[src/rtl/inst_loader_pkg.sv]
// Shared definitions for the instruction-memory program loader: FSM state
// encoding, default memory depth, byte/word assembly constants and the
// word-index to byte-address mapping.
package inst_loader_pkg;

    typedef enum logic [2:0] {
        S_IDLE  = 3'd0,
        S_COUNT = 3'd1,
        S_DATA  = 3'd2,
        S_CHECK = 3'd3,
        S_DONE  = 3'd4
    } state_t;

    localparam int DEPTH_DEFAULT = 32;
    localparam int BYTE_W        = 8;
    localparam int WORD_W        = 32;
    localparam int WORD_IDX_W    = 5;

    // Phase value of the fourth (least significant) byte of a word.
    localparam logic [1:0] LAST_PHASE = 2'd3;

    // Word index occupies byte-address bits [6:2]; bits [1:0] stay zero.
    function automatic logic [WORD_W-1:0] word_addr(input logic [WORD_IDX_W-1:0] idx);
        return {{(WORD_W-WORD_IDX_W-2){1'b0}}, idx, 2'b00};
    endfunction

endpackage

[src/rtl/inst_loader_pack.sv]
// Byte-to-word packer: shifts accepted bytes in MSB first and publishes the
// completed big-endian word with a one-cycle word_valid strobe. The word
// register only changes on completion so it stays stable between strobes.
module inst_loader_pack
    import inst_loader_pkg::*;
(
    input  logic        clk,
    input  logic        rst,
    input  logic        clear,
    input  logic        byte_en,
    input  logic [7:0]  byte_in,
    output logic [31:0] word,
    output logic        word_valid,
    output logic        word_done
);

    logic [1:0]  phase;
    logic [23:0] partial;

    // Fourth byte of the current word is being accepted this cycle.
    assign word_done = byte_en && (phase == LAST_PHASE);

    // Phase counter, partial-word shifter and completed-word register.
    always_ff @(posedge clk) begin
        if (rst) begin
            phase      <= 2'd0;
            partial    <= 24'd0;
            word       <= 32'd0;
            word_valid <= 1'b0;
        end else begin
            word_valid <= word_done;
            if (clear) begin
                phase <= 2'd0;
            end else if (byte_en) begin
                phase <= phase + 2'd1;
                if (word_done) begin
                    word <= {partial, byte_in};
                end else begin
                    partial <= {partial[15:0], byte_in};
                end
            end
        end
    end

endmodule

[src/rtl/inst_loader.sv]
// Program loader for the single-cycle CPU's instruction RAM. Receives a
// count byte followed by big-endian instruction bytes over valid/ready,
// writes each word to the RAM, and holds the CPU while loading.
// Optional build macro: INST_LOADER_CHECKSUM_EN adds a trailing XOR
// checksum byte that must match before the load is reported done.
module inst_loader
    import inst_loader_pkg::*;
#(
    parameter int DEPTH         = DEPTH_DEFAULT,
    parameter bit HOLD_AT_RESET = 1'b1
) (
    input  logic        clk,
    input  logic        rst,
    input  logic        start,
    input  logic [7:0]  in_data,
    input  logic        in_valid,
    output logic        in_ready,
    output logic        mem_we,
    output logic [31:0] mem_addr,
    output logic [31:0] mem_wdata,
    output logic        cpu_hold,
    output logic        done,
    output logic        err,
    output logic [5:0]  words_loaded
);

    state_t      state, next_state;
    logic        accept;
    logic        start_go;
    logic        count_bad;
    logic        all_words;
    logic        word_done;
    logic [5:0]  target;

`ifdef INST_LOADER_CHECKSUM_EN
    logic [7:0]  csum;
    logic        csum_ok;
    assign csum_ok = (in_data == csum);
`endif

    assign accept    = in_valid && in_ready;
    assign start_go  = start && (state == S_IDLE);
    assign count_bad = {1'b0, in_data} > 9'(DEPTH);
    // All requested words have been accepted; input closes from here on.
    assign all_words = (words_loaded == target);

    inst_loader_pack u_pack (
        .clk        (clk),
        .rst        (rst),
        .clear      (start_go),
        .byte_en    (accept && (state == S_DATA)),
        .byte_in    (in_data),
        .word       (mem_wdata),
        .word_valid (mem_we),
        .word_done  (word_done)
    );

    // State register.
    always_ff @(posedge clk) begin
        if (rst) state <= S_IDLE;
        else     state <= next_state;
    end

    // Next-state logic; the session leaves DATA once the last word's write
    // strobe is on the bus so done trails the final write by one cycle.
    always_comb begin
        next_state = state;
        case (state)
            S_IDLE:  if (start) next_state = S_COUNT;
            S_COUNT: if (accept) next_state = count_bad ? S_IDLE : S_DATA;
`ifdef INST_LOADER_CHECKSUM_EN
            S_DATA:  if (mem_we && all_words) next_state = S_CHECK;
            S_CHECK: if (accept) next_state = csum_ok ? S_DONE : S_IDLE;
`else
            S_DATA:  if (mem_we && all_words) next_state = S_DONE;
            S_CHECK: next_state = S_IDLE;
`endif
            S_DONE:  next_state = S_IDLE;
            default: next_state = S_IDLE;
        endcase
    end

    // Handshake and completion outputs decoded from the state.
    always_comb begin
        in_ready = 1'b0;
        done     = 1'b0;
        case (state)
            S_COUNT: in_ready = 1'b1;
            S_DATA:  in_ready = !all_words;
`ifdef INST_LOADER_CHECKSUM_EN
            S_CHECK: in_ready = 1'b1;
`endif
            S_DONE:  done = 1'b1;
            default: ;
        endcase
    end

    // Session bookkeeping: word count, write address, error flag, CPU hold.
    always_ff @(posedge clk) begin
        if (rst) begin
            target       <= 6'd0;
            words_loaded <= 6'd0;
            mem_addr     <= 32'd0;
            err          <= 1'b0;
            cpu_hold     <= HOLD_AT_RESET;
`ifdef INST_LOADER_CHECKSUM_EN
            csum         <= 8'd0;
`endif
        end else begin
            if (start_go) begin
                words_loaded <= 6'd0;
                err          <= 1'b0;
                cpu_hold     <= 1'b1;
`ifdef INST_LOADER_CHECKSUM_EN
                csum         <= 8'd0;
`endif
            end
            if (accept && (state == S_COUNT)) begin
                if (count_bad) err <= 1'b1;
                else           target <= (in_data == 8'd0) ? 6'(DEPTH) : in_data[5:0];
            end
            if (word_done) begin
                mem_addr     <= word_addr(words_loaded[WORD_IDX_W-1:0]);
                words_loaded <= words_loaded + 6'd1;
            end
`ifdef INST_LOADER_CHECKSUM_EN
            if (accept && ((state == S_COUNT) || (state == S_DATA))) begin
                csum <= csum ^ in_data;
            end
            if (accept && (state == S_CHECK) && !csum_ok) begin
                err <= 1'b1;
            end
`endif
            if (next_state == S_DONE) begin
                cpu_hold <= 1'b0;
            end
        end
    end

endmodule

[config.mk]
export PLATFORM = ihp-sg13g2
export DESIGN_NAME = inst_loader
export DESIGN_NICKNAME = d
export VERILOG_FILES = /design/src/rtl/inst_loader_pkg.sv /design/src/rtl/inst_loader_pack.sv /design/src/rtl/inst_loader.sv
export SDC_FILE = /design/constraint.sdc
export NUM_CORES = 1
export LEC_CHECK = 0
export BUFFER_PORTS_ARGS = -buffer_cell sg13g2_buf_2
export CAP_MARGIN = 20
export CORE_ASPECT_RATIO = 0.9
export CORE_MARGIN = 24
export CORE_UTILIZATION = 50
export DETAILED_ROUTE_END_ITERATION = 10
export PLACE_DENSITY = 0.83
export SYNTH_ARGS = -nofsm -noshare
export SYNTH_HDL_FRONTEND = slang
export SYNTH_SLANG_ARGS = --single-unit
[constraint.sdc]
create_clock -name clk -period 1.48 [get_ports clk]
set_input_delay 0.296 -clock clk [delete_from_list [all_inputs] [get_ports clk]]
set_output_delay 0.296 -clock clk [all_outputs]
set_load 0.02 [all_outputs]
==> results of run 1 <==
how the worst max path moves through the flow:
stage	slack [ps]	startpoint	end
floorplan	80	words_loaded[0]	u_pack.partial[11]
global placement	150	words_loaded[5]	u_pack.word[30]
detailed placement	90	words_loaded[5]	u_pack.word[25]
CTS	-20	target[4]	in_ready
global route	-140	target[4]	in_ready
finish	-20	target[2]	in_ready
power by group:
part | internal (W) | total (W) | switching (W)
registers | 0.00296 | 0.00296 | 0.00000291
clock network | 0.000846 | 0.00145 | 0.000599
logic | 0.0000361 | 0.000146 | 0.000109
total | 0.00384 | 0.00455 | 0.000712
what timing repair did:
item,CTS,global route
resized for setup,5,8
endpoints found under the setup margin,1,30
hold endpoints to repair,0,0
pin swaps,5,4
setup buffers,2,0
through the flow:
| step | util, % | cells | setup slack (ps) |
|---|---|---|---|
| after floorplan | - | 507 | 79.4 |
| after global placement | 60.6 | 560 | 145 |
| after detailed placement | 60.6 | 560 | 92.7 |
| after CTS | 64.4 | 594 | -24.8 |
| after global routing | 64.6 | 594 | -138 |
| final | 64.6 | 594 | -20.8 |
cell type report:
class | instances | area, um^2
Clock buffer | 17 | 392
Clock inverter | 15 | 81.6
Fill cell | 691 | 4850
Inverter | 5 | 27.2
Multi-Input combinational cell | 262 | 2600
Sequential cell | 81 | 3970
Tie cell | 108 | 784
Timing Repair Buffer | 106 | 973
worst max-delay path, cell delays in order, from the launching register on:
cell,delay [ps]
dfrbpq_1,200
xor2_1,120
nor4_2,150
and2_2,150
or3_1,90
a21oi_2,60
buf_8,90
cells in the mapped netlist, types with 2 or more instances:
| cell | number | area share (%) |
|---|---|---|
| buf_2 | 2 | 0.26 |
| mux2_1 | 30 | 7.7 |
| a21o_1 | 2 | 0.36 |
| and2_1 | 5 | 0.65 |
| o21ai_1 | 6 | 0.77 |
| buf_1 | 46 | 4.8 |
| nand4_1 | 3 | 0.46 |
| nor2b_1 | 39 | 5.0 |
| a21oi_1 | 48 | 6.2 |
| inv_1 | 5 | 0.39 |
| nand2_1 | 76 | 7.8 |
| nand2b_1 | 6 | 0.77 |
| nor2_1 | 10 | 1.0 |
| buf_8 | 3 | 1.0 |
| nor4_1 | 3 | 0.46 |
| dfrbpq_1 | 81 | 56 |
| or2_1 | 2 | 0.26 |
| nor4_2 | 2 | 0.62 |
| xor2_1 | 6 | 1.2 |
| a22oi_1 | 2 | 0.31 |
| nand3_1 | 12 | 1.5 |
| nor3_1 | 4 | 0.52 |
sequential cells by signal, indices dropped and copies added (netlist names):
name and cells:
u_pack.word_valid 1, cpu_hold 1, state 3, u_pack.phase 2, mem_addr 5, u_pack.partial 24
err 1, words_loaded 6, u_pack.word 32, target 6
logic make-up after synthesis:
logic type / Yosys count / synth area share [%]
mux: 30 / 7.75
flops: 81 / 56.5
compound gates: 58 / 7.64
xor+xnor: 7 / 1.45
buf+inv: 56 / 6.40
simple gates: 167 / 20.1
other cells: 2 / 0.207
per-layer routing:
| metal | up-vias | track usage, % |
|---|---|---|
| Metal1 | 1629 | - |
| Metal2 | 1422 | 17.4 |
| Metal3 | 71 | 10.7 |
| Metal4 | 0 | 0.159 |
| Metal5 | - | 0 |
==> run_results.csv, run 1 <==
group,metric,value,unit
sta,worst_clock_skew,11.1,ps
global_route,grt_pass1_vias,3277,
logic_synthesis,synth_area_per_cell,17.5,um^2
drt,drt_wl_total,13900,um
logic_synthesis,synth_flop_cell,"dfrbpq_1",
worst_hold_path,min_path_type,"input port to flip-flop",
global_route,grt_pass1_wl,21700,um
global_route,grt_overflow,0,
drt,dr.first_iter.drc_count,221,
setup_path,required,1180,ps
drt,wl_metal2,7530,um
global_route,grt_max_degree,17,
sta,finalCritPeriodShare,101,%
logic_synthesis,synth-seq-cells,81,
setup_path,critPathLaunchType,"flip-flop",
logic_synthesis,synth_area,0.00703,mm^2
final_layout,drive_above_1_share,16.8,%
sta,setup_tns,-20.8,ps
die,initial_utilization,51.4,%
drt,vias_per_cell,5.26,
final_layout,final_area,0.00883,mm^2
outcome,status,"finished with violations",
sta,hold_slack,140,ps
sta,finalHoldViolCount,0,
sta,setup_ws,-20.8,ps
power,p_leak,347,nW
drt,ant_nets,0,
placement,dp_hpwl,10900,um
clock_tree,clock_path_buffers,2,
drt,dr.pass1.iters,4,
sta,finalSetupViolCount,1,
power,finalPower,0.00455,W
worst_hold_path,min_from,"in_data[6]",
die,chipHeight,160,um
final_layout,mostFrequentLayoutCell,"tiehi",
global_route,antenna_found_initial,0,
sta,grt_setup_unrepaired,"yes",
setup_path,cp_max_fo,2,
final_layout,insertedDiodeCount,0,
die,die_w,173,um
logic_synthesis,synth.distinct_cells,30,
drt,top_layer,"Metal4",
setup_path,crit_arrival,1200,ps
placement,gp_congestion,0.516,
die,die-area,0.0278,mm^2
sta,fmax,666,MHz
sta,tightest_slew,340,ps
clock_tree,cts_tree,"built",
power,powerDensity,516,mW/mm^2
final_layout,layout_common_cells,"81 x tiehi, 78 x dfrbpq_1, 76 x nand2_1",
clock_tree,ctsHoldBuffers,0,
sta,slew_headroom,86.4,%
placement,numPortBuffers,59,
drt,post_drt_wl_per_cell,23.3,um
drt,metal4WireLength,323,um
setup_path,rr_endpoint,"u_pack.partial[6]",
outcome,violations,"fanout limit, setup timing",
drt,route.detailed.drc,0,
setup_path,reg2reg_from,"target[2]",
setup_path,worstSetupPathType,"flip-flop to output port",
job,cap_violations,0,
final_layout,syn_to_final_growth,25.7,%
sta,finalMaxSlewViolations,0,
die,coreArea,0.0137,mm^2
power,vdd_drop_max,7.37,mV
clock_tree,cts_max_level,4,
worst_hold_path,hold_end,"u_pack.word[6]",
die,io_pins,87,
setup_path,end_kind,"output port",
logic_synthesis,synthCells,401,
logic_synthesis,ys_warn_count,1,
clock_tree,path_clk_slew,40,ps
die,nWellTaps,0,
logic_synthesis,yosysSeqAreaShare,56.5,%
setup_path,r2r_cells,8,
sta,min_period,1500,ps
clock_tree,clk_latency,340,ps
worst_hold_path,hold_path_depth,3,
global_route,track_usage,6.86,%
final_layout,nNetsFinal,593,
setup_path,worst-r2r-setup-slack,110,ps
clock_tree,cts_root_buf,"buf_4",
drt,route.vias.total,3122,
sta,drv_fanout,1,
drt,wl_metal3,6020,um
clock_tree,cts_buffers,17,
placement,dpl_cell_area,0.00830,mm^2
clock_tree,clkSinkCount,81,
die,rows,29,
Power figures use the tool's default switching activity.
==> run 2: changes to the inputs <==
--- a/config.mk
+++ b/config.mk
@@ -5,13 +5,15 @@
 export SDC_FILE = /design/constraint.sdc
 export NUM_CORES = 1
 export LEC_CHECK = 0
+export ABC_AREA = 1
 export BUFFER_PORTS_ARGS = -buffer_cell sg13g2_buf_2
 export CAP_MARGIN = 20
 export CORE_ASPECT_RATIO = 0.9
 export CORE_MARGIN = 24
 export CORE_UTILIZATION = 50
 export DETAILED_ROUTE_END_ITERATION = 10
-export PLACE_DENSITY = 0.83
+export PLACE_DENSITY = 0.82
 export SYNTH_ARGS = -nofsm -noshare
 export SYNTH_HDL_FRONTEND = slang
 export SYNTH_SLANG_ARGS = --single-unit
+export TNS_END_PERCENT = 30
==> run_results.csv, run 2 <==
group,metric,value,unit
outcome,status,"finished with violations",
outcome,violations,"fanout limit",
final_layout,post-route-util,62.2,%
clock_tree,cts_root_buf,"buf_4",
setup_path,worstSetupPathType,"flip-flop to output port",
clock_tree,cts_max_level,4,
setup_path,cp_max_fo,4,
final_layout,n_fill_cell,799,
sta,drv_fanout,1,
power,pwr-share-comb,3.3,%
global_route,grt_pass1_vias,3469,
power,vdd_drop_max,9.67,mV
final_layout,nNetsFinal,672,
die,nWellTaps,0,
sta,finalSetupViolCount,0,
placement,numPortBuffers,59,
drt,drt_wl_total,14400,um
sta,worst_clock_skew,2.45,ps
die,chipHeight,166,um
logic_synthesis,synth_area_per_cell,16.1,um^2
die,io_pins,87,
final_layout,layout_common_cells,"81 x tiehi, 80 x dfrbpq_1, 68 x nor2_1",
die,rows,30,
setup_path,worst-r2r-setup-slack,110,ps
logic_synthesis,yosysSeqAreaShare,51.2,%
clock_tree,clkSinkCount,81,
final_layout,multi_input_area,0.00273,mm^2
power,p_int,0.00383,W
logic_synthesis,synth-seq-cells,81,
die,die_w,179,um
clock_tree,cts_buffers,17,
drt,post_drt_wl_per_cell,21.4,um
global_route,grt_pass1_wl,22500,um
die,die-area,0.0298,mm^2
setup_path,cp_common_cell,"nand2_2",
power,powerDensity,493,mW/mm^2
sta,min_period,1380,ps
final_layout,top_register,"u_pack.word",
sta,finalCritPeriodShare,93.3,%
clock_tree,path_clk_slew,40,ps
global_route,antenna_found_initial,0,
sta,grt_setup_unrepaired,"yes",
power,switchingPower,0.000720,W
logic_synthesis,synthTopCellsByCount,"81 x dfrbpq_1, 68 x nor2_1, 63 x nand2_1",
final_layout,regArea,0.00397,mm^2
worst_hold_path,min_path_type,"input port to flip-flop",
placement,gp_congestion,0.535,
global_route,track_usage,6.67,%
setup_path,slowest_delay,210,ps
logic_synthesis,yosysMostFrequentCell,"dfrbpq_1",
setup_path,crit_arrival,1080,ps
drt,vias_per_cell,5.00,
drt,route.vias.total,3364,
die,initial_utilization,52.2,%
power,p_leak,397,nW
power,seqPwrFrac,65.1,%
drt,dr.pass1.iters,5,
drt,route.detailed.drc,0,
sta,finalMaxSlewViolations,0,
logic_synthesis,ys_warn_count,1,
logic_synthesis,synth_area_leader_cell,"dfrbpq_1",
logic_synthesis,synthCells,483,
final_layout,syn_to_final_growth,19.1,%
final_layout,top_regs,"u_pack.word x32, u_pack.partial x24",
sta,slew_headroom,90.1,%
power,finalPower,0.00455,W
placement,dp.cells,640,
clock_tree,clock_path_buffers,2,
clock_tree,cts_tree,"built",
logic_synthesis,synth_area,0.00776,mm^2
setup_path,cp_slowest_cell,"dfrbpq_2",
final_layout,drive_above_1_share,20.1,%
setup_path,cp_cell_sequence,"xnor2_1, nand2_1, nor2_2, nand2_2, nand2_2, nand2_2, buf_2",
die,coreArea,0.0149,mm^2
drt,dr.first_iter.drc_count,160,
clock_tree,clk_latency,330,ps
setup_path,required,1180,ps
power,switching_share,15.8,%
sta,fmax,724,MHz
setup_path,critPathLaunchType,"flip-flop",
placement,dp_hpwl,11600,um
final_layout,insertedDiodeCount,0,
global_route,grt_max_degree,17,
final_layout,mostFrequentLayoutCell,"tiehi",
sta,tightest_slew,247,ps
setup_path,end_kind,"output port",
logic_synthesis,synthTopCellsByArea,"dfrbpq_1 51%, nor2_1 6.4%, nand2_1 5.9%",
power,power.share.clock,31.6,%
drt,ant_nets,0,
global_route,grt_overflow,0,
final_layout,final_cells,673,
logic_synthesis,synth_flop_cell,"dfrbpq_1",
logic_synthesis,synth_top_area_share,51.2,%
job,cap_violations,0,
logic_synthesis,synth.distinct_cells,28,
final_layout,largest_reg_flops,32,
sta,finalHoldViolCount,0,
==> run 2: cell count changes after synthesis, moves of 5 or more <==
cell / previous run / this run
nand2_1: 76 / 63
buf_8: 3 / 9
nor3_1: 4 / 18
a21oi_1: 48 / 16
nand4_1: 3 / 26
nor2b_1: 39 / 29
nor3_2: 0 / 24
buf_1: 46 / 38
nor2_1: 10 / 68
inv_1: 5 / 49
and2_1: 5 / 0
nor2_2: 1 / 16
mux2_1: 30 / 0
==> run 2: repair_timing <==
item | in CTS | in global routing
endpoints found under the setup margin | 0 | 25
hold endpoints to repair | 0 | 0
hold buffers | 0 | 0
resized for setup | 0 | 3
setup buffers | 0 | 1
==> run 2: path summary, 6_finish.rpt <==
path	end	depth (start not counted)	from
worst min register to register	cpu_hold	2	cpu_hold
worst max-delay path	in_ready	7	words_loaded[5]
worst max register to register	u_pack.word[17]	12	words_loaded[5]
worst min-delay path	u_pack.word[6]	3	in_data[6]
==> run 2: per-stage QoR <==
stage                     setup WS, ps  hold slack, ps  area, um^2  TNS (ps)
final                             99.2             159        9240         0
after global routing             -6.07             138        9240     -12.5
after CTS                         32.6             144        9220         0
after detailed placement          53.5             286        8740         0
after global placement             137             287        8740         0
after floorplan                    225             274        8530         0
==> run 2: layout make-up <==
cell class | count | area share [%]
Inverter | 52 | 3.46
Tie cell | 108 | 8.49
Sequential cell | 81 | 43.0
Multi-Input combinational cell | 293 | 29.6
Clock inverter | 15 | 0.884
Timing Repair Buffer | 107 | 10.4
Clock buffer | 17 | 4.24
==> run 2: layer usage <==
metal	routed length, um	global-route usage [%]	up-vias	part of all wire, %
Metal2	7810	17.0	1465	54
Metal4	461	0	0	3.2
Metal3	6100	10.3	75	42
Metal1	-	-	1824	-
Metal5	0	0	-	0
==> run 2: power groups by stage <==
stage,clock network [W],logic (W),registers [W]
2_1_floorplan,0,0.000116,0.00300
3_3_place_gp,0,0.000135,0.00300
3_5_place_dp,0,0.000138,0.00300
4_1_cts,0.00147,0.000139,0.00296
5_1_grt,0.00158,0.000166,0.00296
6_report,0.00144,0.000148,0.00297
==> run 2: logic make-up (layout without fill, tap and decap cells) <==
logic type	Yosys count	after routing	synth area share (%)
buffers and inverters	107	191	13.4
AOI/OAI and AO/OA	27	27	3.25
DFF	81	81	51.2
and+or+nand+nor	257	257	30.3
other	2	108	0.187
xor gates and xnor gates	9	9	1.68
==> run 2: worst max-delay path: cells and delay by family, from the launching register on <==
kind | cells | cell delay, ps
buffers and inverters | 1 | 120
DFF | 1 | 210
and+or+nand+nor | 5 | 330
xor gates and xnor gates | 1 | 100
==> run 3: changes to the inputs <==
--- a/config.mk
+++ b/config.mk
@@ -9,7 +9,6 @@
 export BUFFER_PORTS_ARGS = -buffer_cell sg13g2_buf_2
 export CAP_MARGIN = 20
 export CORE_ASPECT_RATIO = 0.9
-export CORE_MARGIN = 24
 export CORE_UTILIZATION = 50
 export DETAILED_ROUTE_END_ITERATION = 10
 export PLACE_DENSITY = 0.82
==> run_results.csv, run 3 (synthesis gave the netlist of run 2 again) <==
group,metric,value,unit
final_layout,insertedDiodeCount,0,
outcome,violations,"fanout limit",
final_layout,mostFrequentLayoutCell,"tiehi",
die,die_w,166,um
power,vdd_drop_max,4.91,mV
final_layout,top_regs,"u_pack.word x32, u_pack.partial x24",
clock_tree,postCtsSetupBuffers,0,
drt,dr.pass1.iters,4,
sta,drv_fanout,1,
job,cap_violations,0,
setup_path,critPathLaunchType,"flip-flop",
die,coreArea,0.0148,mm^2
power,p_leak,392,nW
sta,finalSetupViolCount,0,
setup_path,cp_slowest_cell,"dfrbpq_1",
drt,drt_wl_total,13600,um
global_route,track_usage,7.53,%
sta,min_period,1370,ps
final_layout,nNetsFinal,670,
clock_tree,path_clk_slew,40,ps
sta,finalMaxSlewViolations,0,
setup_path,slowest_delay,200,ps
setup_path,end_kind,"output port",
sta,finalCritPeriodShare,92.9,%
clock_tree,cts_max_level,4,
global_route,grt_max_degree,17,
setup_path,cp_cell_sequence,"xnor2_1, nand2_1, nor2_2, nand2_2, nand2_2, nand2_2, buf_4",
die,rows,30,
global_route,grt_overflow,0,
sta,finalHoldViolCount,0,
drt,dr.first_iter.drc_count,194,
placement,dp_hpwl,10800,um
sta,hold_slack,137,ps
die,io_pins,87,
die,die-area,0.0255,mm^2
placement,gp_congestion,0.549,
clock_tree,cts_tree,"built",
setup_path,cp_max_fo,4,
final_layout,drive_above_1_share,20.1,%
clock_tree,clk_latency,340,ps
final_layout,n_fill_cell,801,
power,powerDensity,493,mW/mm^2
sta,worst_clock_skew,4.19,ps
outcome,status,"finished with violations",
die,nWellTaps,0,
die,chipHeight,153,um
drt,route.vias.total,3319,
setup_path,required,1180,ps
die,initial_utilization,52.4,%
sta,grt_setup_unrepaired,"no",
drt,post_drt_wl_per_cell,20.2,um
sta,slew_headroom,89.9,%
global_route,grt_pass1_wl,22000,um
final_layout,top_register,"u_pack.word",
setup_path,worstSetupPathType,"flip-flop to output port",
clock_tree,cts_root_buf,"buf_4",
setup_path,cp_common_cell,"nand2_2",
sta,fmax,728,MHz
sta,setup_tns,0,ps
clock_tree,clock_path_buffers,2,
clock_tree,cts_buffers,17,
drt,vias_per_cell,4.95,
global_route,antenna_found_initial,0,
final_layout,largest_reg_flops,32,
drt,route.detailed.drc,0,
setup_path,crit_arrival,1080,ps
global_route,grt_pass1_vias,3559,
drt,ant_nets,0,
clock_tree,clkSinkCount,81,
sta,tightest_slew,254,ps
final_layout,syn_to_final_growth,19.1,%
worst_hold_path,min_path_type,"input port to flip-flop",
final_layout,layout_common_cells,"81 x tiehi, 78 x dfrbpq_1, 68 x nor2_1",
placement,numPortBuffers,59,
-- run 3: cell count changes in the layout (fill, tap and decap cells not counted) --
cell      previous run  this run
buf_2               65        62
dfrbpq_1            80        78
dfrbpq_2             1         3
buf_8               19        20
-- run 3: worst max-delay path: cells and delay by family (launching register included) --
kind                   cells  cell delay (ps)
flip-flops                 1              200
XOR/XNOR                   1              110
AND/OR/NAND/NOR            5              330
buffers and inverters      1              100
-- run 3: area by class of cell --
cell class	instances	area [um^2]	area share, %
clock buffer	17	392	4.24
multi-input combinational	293	2730	29.6
inverter	52	319	3.46
timing repair buffer	105	954	10.3
tie	108	784	8.49
sequential	81	3970	43.0
clock inverter	15	81.6	0.884
-- run 3: final timing paths --
| kind | from | to | slack [ps] | depth (start not counted) |
|---|---|---|---|---|
| min | rst | words_loaded[4] | 140 | 2 |
| max | target[5] | in_ready | 110 | 7 |
| max reg2reg | target[5] | u_pack.word[6] | 120 | 12 |
| min reg2reg | cpu_hold | cpu_hold | 290 | 2 |
-- run 3: repair_timing --
item,in CTS,in global routing
setup endpoints to repair,0,26
hold buffers,0,0
gates resized for setup,0,5
-- run 3: metal layers --
layer | track usage [%] | vias to the layer above | routed length [um]
Metal1 | - | 1822 | -
Metal2 | 19.3 | 1447 | 7470
Metal3 | 11.7 | 50 | 5900
Metal4 | 0 | 0 | 203
Metal5 | 0 | - | 0
-- run 3: metrics by stage --
step	instances	total power (W)	util, %	setup slack (ps)	cell area, um^2
2_1_floorplan	589	0.00311	-	225	8530
3_3_place_gp	639	0.00313	59.1	157	8750
3_5_place_dp	639	0.00314	59.1	101	8750
4_1_cts	671	0.00457	62.3	40.3	9220
5_1_grt	671	0.00469	62.4	1.26	9240
6_report	671	0.00455	62.4	106	9240
-- run 3: power by group --
| part | switching [W] | internal (W) |
|---|---|---|
| logic | 0.000119 | 0.0000290 |
| clock network | 0.000595 | 0.000846 |
| registers | 0.00000339 | 0.00296 |
| total | 0.000717 | 0.00384 |
